<file path="src/rtl/clk_load_sequencer.sv">
// Staggered enable/disable of clock-load cell groups so the clock-tree load changes one group
// at a time, with a programmable minimum spacing between consecutive changes.
module clk_load_sequencer #(
    parameter int unsigned NGRP   = 8,
    parameter int unsigned STEP_W = 4
) (
    input  logic              CK,
    input  logic              RN,
    input  logic              REQ,
    input  logic [STEP_W-1:0] STEP,
    output logic [NGRP-1:0]   EN,
    output logic              ACK,
    output logic              IDLE,
    output logic              BUSY
);

    localparam int unsigned LW = $clog2(NGRP + 1);
    localparam logic [LW-1:0] LMAX = LW'(NGRP);

    typedef enum logic [1:0] {StOff, StUp, StFull, StDown} state_e;

    state_e            state_q, state_d;
    logic [LW-1:0]     level_q, level_d;
    logic [STEP_W-1:0] cnt_q, cnt_d;
    logic [NGRP-1:0]   en_q, en_d;
    logic              ack_q, ack_d;
    logic              idle_q, idle_d;
    logic              busy_q, busy_d;
    logic              cnt_zero, can_up, can_dn, inc, dec;

    always_comb begin
        cnt_zero = (cnt_q == '0);
        can_up   = REQ && (level_q != LMAX) && cnt_zero;
        can_dn   = !REQ && (level_q != '0) && cnt_zero;
        inc      = 1'b0;
        dec      = 1'b0;
        level_d  = level_q;
        cnt_d    = cnt_zero ? '0 : cnt_q - STEP_W'(1);

        // A reversal only flips direction; the spacing counter still gates the next step.
        unique case (state_q)
            StOff:  inc = can_up;
            StUp: begin
                inc = can_up;
                dec = can_dn;
            end
            StFull: dec = can_dn;
            StDown: begin
                dec = can_dn;
                inc = can_up;
            end
            default: ;
        endcase

        if (inc) begin
            level_d = level_q + LW'(1);
            cnt_d   = STEP;
        end else if (dec) begin
            level_d = level_q - LW'(1);
            cnt_d   = STEP;
        end

        if (level_d == '0 && !REQ) begin
            state_d = StOff;
        end else if (level_d == LMAX && REQ) begin
            state_d = StFull;
        end else if (REQ) begin
            state_d = StUp;
        end else begin
            state_d = StDown;
        end

        for (int unsigned i = 0; i < NGRP; i++) begin
            en_d[i] = (LW'(i) < level_d);
        end
        ack_d  = (level_d == LMAX);
        idle_d = (state_d == StOff);
        busy_d = (state_d == StUp) || (state_d == StDown);
    end

    always_ff @(posedge CK or negedge RN) begin
        if (!RN) begin
            state_q <= StOff;
            level_q <= '0;
            cnt_q   <= '0;
            en_q    <= '0;
            ack_q   <= 1'b0;
            idle_q  <= 1'b1;
            busy_q  <= 1'b0;
        end else begin
            state_q <= state_d;
            level_q <= level_d;
            cnt_q   <= cnt_d;
            en_q    <= en_d;
            ack_q   <= ack_d;
            idle_q  <= idle_d;
            busy_q  <= busy_d;
        end
    end

    assign EN   = en_q;
    assign ACK  = ack_q;
    assign IDLE = idle_q;
    assign BUSY = busy_q;

endmodule

</file>
<file path="config.mk">
export PLATFORM = ihp-sg13g2
export DESIGN_NAME = clk_load_sequencer
export DESIGN_NICKNAME = d
export VERILOG_FILES = /design/src/rtl/clk_load_sequencer.sv
export SDC_FILE = /design/constraint.sdc
export NUM_CORES = 1
export LEC_CHECK = 0
export BUFFER_PORTS_ARGS = -buffer_cell sg13g2_buf_2
export CORE_MARGIN = 18
export CORE_UTILIZATION = 45
export DETAILED_ROUTE_END_ITERATION = 10
export GPL_ROUTABILITY_DRIVEN = 0
export GPL_TIMING_DRIVEN = 1
export PLACE_DENSITY = 0.66
export SYNTH_ARGS = -nofsm -noshare
export SYNTH_HDL_FRONTEND = slang
export SYNTH_SLANG_ARGS = --single-unit
</file>
<file path="constraint.sdc">
create_clock -name CK -period 3.2 [get_ports CK]
set_input_delay 0.16 -clock CK [delete_from_list [all_inputs] [get_ports CK]]
set_output_delay 0.16 -clock CK [all_outputs]
set_load 0.05 [all_outputs]
</file>
==> results by group, run 1 <==
Status
  – Status: finished clean

Critical path
  – Reg2reg setup slack: 1.70 ns
  – Req. time, crit path: roughly 3.3 ns
  – Critical Path Fanout Max: 7
  – Crit path kind: reg2reg
  – CP startpoint: cnt_q[2]$_DFF_PN0_
  – R2r worst-path depth: 6
  – Critical Path AT: about 1.6 ns
  – R2R Path End: state_q[1]$_DFF_PN0_
  – CP Capture Type: flop
  – Crit path to: state_q[1]$_DFF_PN0_
  – Worst Setup Start Kind: flop
  – RR Startpoint: cnt_q[2]$_DFF_PN0_

Pwr
  – LEAKAGE: 120 nW
  – Sequential Power Share: between 50% and 60%
  – Sw Ratio: 35.8%
  – Clock power share: around 8.2%
  – Cell Int Power: 0.000632 W
  – Worst IR Drop VDD: 3.20 mV
  – Comb power frac: 39.6%
  – Total Power: between 0.0009 and 0.001 W
  – Net Sw Power: about 0.00035 W
  – Power density over the cells: 501 nW/µm²

Routing
  – Metal3 wire length: 1220 µm
  – DR vias/cell: 6.52
  – Total routed wirelength: 3120 µm
  – Wire per inst: between 20 and 25 µm
  – # DRC: 0
  – Metal2 Routed Length: roughly 1800 µm
  – Starting DRT DRC Count: between 90 and 100
  – Router iterations before antenna repair: 4
  – DRT antenna net count: 0
  – Total vias in the final route: roughly 850
  – Metal4 wire length: 87 µm

Timing
  – RSZ-0062 raised after global routing: false
  – Worst Skew: a little over 0.008 ns
  – Period minus WS final: about 1.5 ns
  – Worst-Margin Slew: between 0.5 and 0.6 ns
  – Setup TNS: 0 ns
  – Setup violators final: 0
  – Final Hold Violating Endpoints: 0
  – Fmax: around 0.67 GHz
  – Fin. max-slew vios: 0
  – Slew headroom: approximately four fifths
  – Fin crit share: 46.9%
  – Max-fanout violation count: 0

Global routing
  – Largest net degree at the start of global routing: 9
  – GR Overflow Total: 0
  – GR Util All Layers: slightly below 5%
  – Initial antenna violation count: 0
  – Number of global-route vias before repair: 791
  – First-pass GRT wire length: ~5200 µm

CTS
  – Clk pin slew, worst setup/hold paths: around 0.06 ns
  – H-tree lvl count: 2
  – CTS Buf Count: 5
  – CTS tree: done
  – Root buffer cell: buf_2
  – CTS Sinks: 19
  – CTS Hold Buffers Added: 0
  – Setup bufs post-CTS: 0
  – Latest clock arrival within the worst-skew pair: 0.19 ns
  – Longest Clk Path Bufs: 2
  – CTS resizes: 0

Die
  – Die Ht: approximately 99 µm
  – Tap Cells: 0
  – DIE AREA: about 9700 µm²
  – Die width: 98.6 µm
  – Row Count: 16
  – I/O pins: 18
  – Initial core utilization: 47.1%
  – Core area: approximately 3700 µm²

Job
  – Maxcap violations: 0

Final layout
  – Area of the multi-input gates: between 700 and 800 µm²
  – Post-route insts no fill: 130
  – Layout Nets: ~140
  – Area growth from synthesis to layout: 11.2%
  – Antenna cells: 0
  – Fillers: between 200 and 250
  – FF/Latch Area: ~930 µm²
  – Most frequent cells in the layout: buf_2 (22), dfrbpq_1 (19), nand2_1 (10)
  – Fraction of layout cells with a size suffix above 1: 19.2%
  – Commonest non-fill, non-tap cell in the layout: buf_2
  – Cell area after layout: roughly 2000 µm²

Synthesis
  – Largest cells by area after synthesis: dfrbpq_1 (53%), a21oi_1 (4.6%), o21ai_1 (4.6%), nand2_1 (4.1%), a21o_1 (3.6%)
  – Mapped Area: between 1500 and 2000 µm²
  – Dominant cell type by area after synthesis: dfrbpq_1
  – YS warnings: 1
  – Yosys reg bits: 19
  – Yosys top cell area share: a little over half
  – Yosys cell types: 26
  – Syn Inst Count: about 110
  – Seq/Total Area, Yosys: 52.7%
  – Synthesized area per cell: between 15 and 20 µm²
  – Post-Syn Nets: roughly 110

Worst hold path
  – Hold WC Path Type: in2reg
  – HP Start: STEP[0]

Place
  – Dpl cell area: between 1500 and 2000 µm²
  – Placed Instances: 124
  – Hpwl dp: roughly 2500 µm
  – Port Buffers: 17
## synth_stat cells
master,count
xnor2_1,3
nor4_1,3
inv_1,8
and3_1,2
nand3_1,3
nand4_1,1
and2_1,1
nor2b_1,1
a221oi_1,2
nor3_1,6
a21oi_1,9
nor2_1,5
or4_1,3
mux2_1,1
buf_4,1
o21ai_1,9
xor2_1,1
a21o_1,5
or2_2,1
nand2_1,10
buf_1,5
inv_2,1
nand2b_1,2
or2_1,4
dfrbpq_1,19
or3_2,1
## power by group through the flow
stage | sequential [W] | clock, W | combinational [W]
2_1_floorplan | 0.000568 | 0 | 0.000236
3_3_place_gp | 0.000516 | 0 | 0.000387
3_5_place_dp | 0.000517 | 0 | 0.000393
4_1_cts | 0.000512 | 0.0000834 | 0.000394
5_1_grt | 0.000521 | 0.0000934 | 0.000433
6_report | 0.000513 | 0.0000811 | 0.000389
## per-layer routing
metal | global-route usage, % | part of all wire (%) | vias up
Metal1 | - | - | 430
Metal2 | 14.0 | 58 | 394
Metal3 | 6.55 | 39 | 23
Metal4 | 0 | 2.8 | 0
Metal5 | 0 | 0 | -
## logic make-up after synthesis
kind of cell	Yosys count	share of synthesized area, %
and+or+nand+nor	43	22.7
AOI/OAI and AO/OA	25	14.5
DFF	19	52.7
buffers and inverters	15	5.76
xor gates and xnor gates	4	3.29
muxes	1	1.03
## worst min-delay path by stage
stage / to / cells after the start / slack (ns)
6_report: cnt_q[0]$_DFF_PN0_ / 3 / 0.13
5_1_grt: cnt_q[0]$_DFF_PN0_ / 3 / 0.11
4_1_cts: cnt_q[0]$_DFF_PN0_ / 3 / 0.12
3_5_place_dp: cnt_q[3]$_DFF_PN0_ / 2 / 0.33
3_3_place_gp: cnt_q[0]$_DFF_PN0_ / 1 / 0.32
2_1_floorplan: cnt_q[3]$_DFF_PN0_ / 2 / 0.25
## state kept, by name, indices dropped and copies added, names as in the netlist
name     flops
EN           8
cnt_q        4
level_q      3
ACK          1
BUSY         1
IDLE         1
state_q      1
## worst max-delay path, stage by stage, from the launching register on
cell	delay, ns
dfrbpq_1	0.22
or4_1	0.31
a221oi_1	0.37
nor3_1	0.11
or2_2	0.19
and3_1	0.09
or2_1	0.10
## per-stage QoR
| stage | setup slack (ns) | util (%) | hold WS [ns] |
|---|---|---|---|
| after floorplan | 1.96 | - | 0.254 |
| after global placement | 1.78 | 51.1 | 0.317 |
| after detailed placement | 1.71 | 51.1 | 0.326 |
| after CTS | 1.69 | 52.4 | 0.122 |
| after global routing | 1.58 | 52.4 | 0.114 |
| final | 1.70 | 52.4 | 0.130 |
## cell type report
class	count	area share [%]
flip-flops and latches	19	47.4
clock buffers	5	2.31
multi-input cells	73	37.3
repair buffers	23	10.1
inverters	9	2.59
clock inverters	1	0.277
Power figures use the tool's default switching activity.
==> run 2: changes to the inputs <==
Clock period 3.2 ns to 1.5 ns, I/O delays scaled along.
==> run 2 against run 1 <==
  * Via count down 0.71%
  * Sequential power up 120%
  * Combinational power up 120%
  * Sequential cell count unchanged
  * Critical path type unchanged
==> results by group, run 2 (synthesis gave the netlist of run 1 again) <==
Pwr
  – LEAKAGE: 118 nW (was 120 nW)
  – Worst IR Drop VDD: 6.29 mV (was 3.20 mV)
  – Power density over the cells: 1070 nW/µm² (was 501 nW/µm²)

Routing
  – Uppermost layer routed: Metal4 (unchanged)
  – Metal4 wire length: 165 µm (was 87 µm)
  – Total vias in the final route: 841 (was 847)
  – DRT antenna net count: 0 (unchanged)
  – # DRC: 0 (unchanged)
  – Wire per inst: 23.8 µm (was 24.0 µm)
  – Starting DRT DRC Count: 86 (was 91)
  – Metal3 wire length: 1190 µm (was 1220 µm)
  – Total routed wirelength: 3190 µm (was 3120 µm)
  – Router iterations before antenna repair: 4 (unchanged)
  – DR vias/cell: 6.28 (was 6.52)
  – Metal2 Routed Length: 1840 µm (was 1820 µm)

Critical path
  – Crit path to: state_q[1]$_DFF_PN0_ (unchanged)
  – Critical Path Fanout Max: 7 (unchanged)
  – CP Capture Type: flop (unchanged)
  – R2R Path End: state_q[1]$_DFF_PN0_ (unchanged)
  – Reg2reg setup slack: 0.13 ns (was 1.70 ns)
  – RR Startpoint: cnt_q[2]$_DFF_PN0_ (unchanged)
  – R2r worst-path depth: 6 (unchanged)
  – Worst Setup Start Kind: flop (unchanged)
  – Critical Path AT: 1.45 ns (was 1.58 ns)
  – Req. time, crit path: 1.58 ns (was 3.28 ns)
  – Crit path kind: reg2reg (unchanged)
  – CP startpoint: cnt_q[2]$_DFF_PN0_ (unchanged)

Global routing
  – Initial antenna violation count: 0 (unchanged)
  – First-pass GRT wire length: 5370 µm (was 5160 µm)
  – Largest net degree at the start of global routing: 9 (unchanged)
  – GR Util All Layers: 5.15% (was 4.89%)
  – Number of global-route vias before repair: 824 (was 791)
  – GR Overflow Total: 0 (unchanged)

CTS
  – Clk pin slew, worst setup/hold paths: 0.06 ns (about the same)
  – H-tree lvl count: 2 (unchanged)
  – Longest Clk Path Bufs: 2 (unchanged)
  – CTS Hold Buffers Added: 0 (unchanged)
  – CTS resizes: 0 (unchanged)
  – CTS Buf Count: 5 (unchanged)
  – CTS tree: done (unchanged)
  – Root buffer cell: buf_2 (unchanged)
  – Latest clock arrival within the worst-skew pair: 0.19 ns (about the same)
  – Setup bufs post-CTS: 0 (unchanged)
  – CTS Sinks: 19 (unchanged)

Place
  – DP Worst Slack: 0.168 ns (was 1.71 ns)
  – Port Buffers: 17 (unchanged)
  – Hpwl dp: 2520 µm (was 2450 µm)

Timing
  – Fin crit share: 91.4% (was 46.9%)
  – RSZ-0062 raised after global routing: false (unchanged)
  – Fmax: 0.729 GHz (was 0.667 GHz)
  – Setup violators final: 0 (unchanged)
  – Slew headroom: 88.9% (was 79.7%)
  – Setup TNS: 0 ns (unchanged)
  – Max-fanout violation count: 0 (unchanged)
  – Fin. max-slew vios: 0 (unchanged)
  – Worst Skew: 0.00692 ns (was 0.00817 ns)
  – Worst-Margin Slew: 0.279 ns (was 0.510 ns)
  – Worst Setup Slack, final: 0.129 ns (was 1.70 ns)
  – Final Hold Violating Endpoints: 0 (unchanged)
  – Hold slack: 0.0421 ns (was 0.130 ns)
  – Period minus WS final: 1.37 ns (was 1.50 ns)

Die
  – Initial core utilization: 47.1% (unchanged)
  – Die width: 98.6 µm (unchanged)
  – Core area: 3740 µm² (unchanged)
  – DIE AREA: 9730 µm² (unchanged)
  – Tap Cells: 0 (unchanged)
  – Die Ht: 98.6 µm (unchanged)
  – Row Count: 16 (unchanged)
  – I/O pins: 18 (unchanged)

Job
  – Maxcap violations: 0 (unchanged)

Status
  – Status: finished clean (unchanged)

Final layout
  – Fillers: 222 (was 219)
  – Flip-flop count of the largest register after layout: 8 (unchanged)
  – Fraction of layout cells with a size suffix above 1: 18.7% (was 19.2%)
  – Most frequent cells in the layout: buf_2 (22), dfrbpq_1 (19), nand2_1 (10), buf_1 (10) (was buf_2 (22), dfrbpq_1 (19), nand2_1 (10))
  – Area growth from synthesis to layout: 12.8% (was 11.2%)
  – Layout Nets: 142 (was 138)
  – Commonest non-fill, non-tap cell in the layout: buf_2 (unchanged)
  – Antenna cells: 0 (unchanged)

Worst hold path
  – Hold Path Cell Cnt: 3 (unchanged)
  – Hold WC Path Type: in2reg (unchanged)
[run 2: worst min path at each step]
stage,endpoint,slack (ns),start
floorplan,ACK$_DFF_PN0_,0.17,RN
CTS,cnt_q[0]$_DFF_PN0_,0.03,STEP[0]
global placement,cnt_q[3]$_DFF_PN0_,0.24,STEP[3]
finish,cnt_q[0]$_DFF_PN0_,0.04,STEP[0]
global route,cnt_q[0]$_DFF_PN0_,0.02,STEP[0]
detailed placement,cnt_q[0]$_DFF_PN0_,0.25,STEP[0]
[run 2: per-stage QoR]
stage	cell area [µm²]	power, W	std cells	util, %
2_1_floorplan	1770	0.00172	107	-
3_3_place_gp	1940	0.00194	128	51.8
3_5_place_dp	1940	0.00196	128	51.8
4_1_cts	1990	0.00214	134	53.2
5_1_grt	1990	0.00227	134	53.2
6_report	1990	0.00213	134	53.2
[run 2: metal layers]
| layer | track usage, % | vias to the layer above |
|---|---|---|
| Metal2 | 14.6 | 364 |
| Metal3 | 6.97 | 39 |
| Metal1 | - | 438 |
| Metal4 | 0 | 0 |
| Metal5 | 0 | - |
[run 2: final cells by class]
cell class / count / area [µm²] / area share (%)
flip-flops and latches: 19 / 931 / 46.7
multi-input cells: 73 / 733 / 36.8
repair buffers: 27 / 227 / 11.4
inverters: 9 / 50.8 / 2.55
clock buffers: 5 / 45.4 / 2.28
clock inverters: 1 / 5.44 / 0.273
[run 2: power breakdown]
part	switching, W	internal, W
clock network	0.000110	0.0000684
logic	0.000540	0.000307
registers	0.000123	0.000982
[run 2: critical path, stage by stage (launching register included)]
cell	delay, ns
dfrbpq_1	0.22
or4_1	0.31
or4_1	0.24
o21ai_1	0.10
a21o_1	0.18
and3_1	0.15
or2_1	0.07
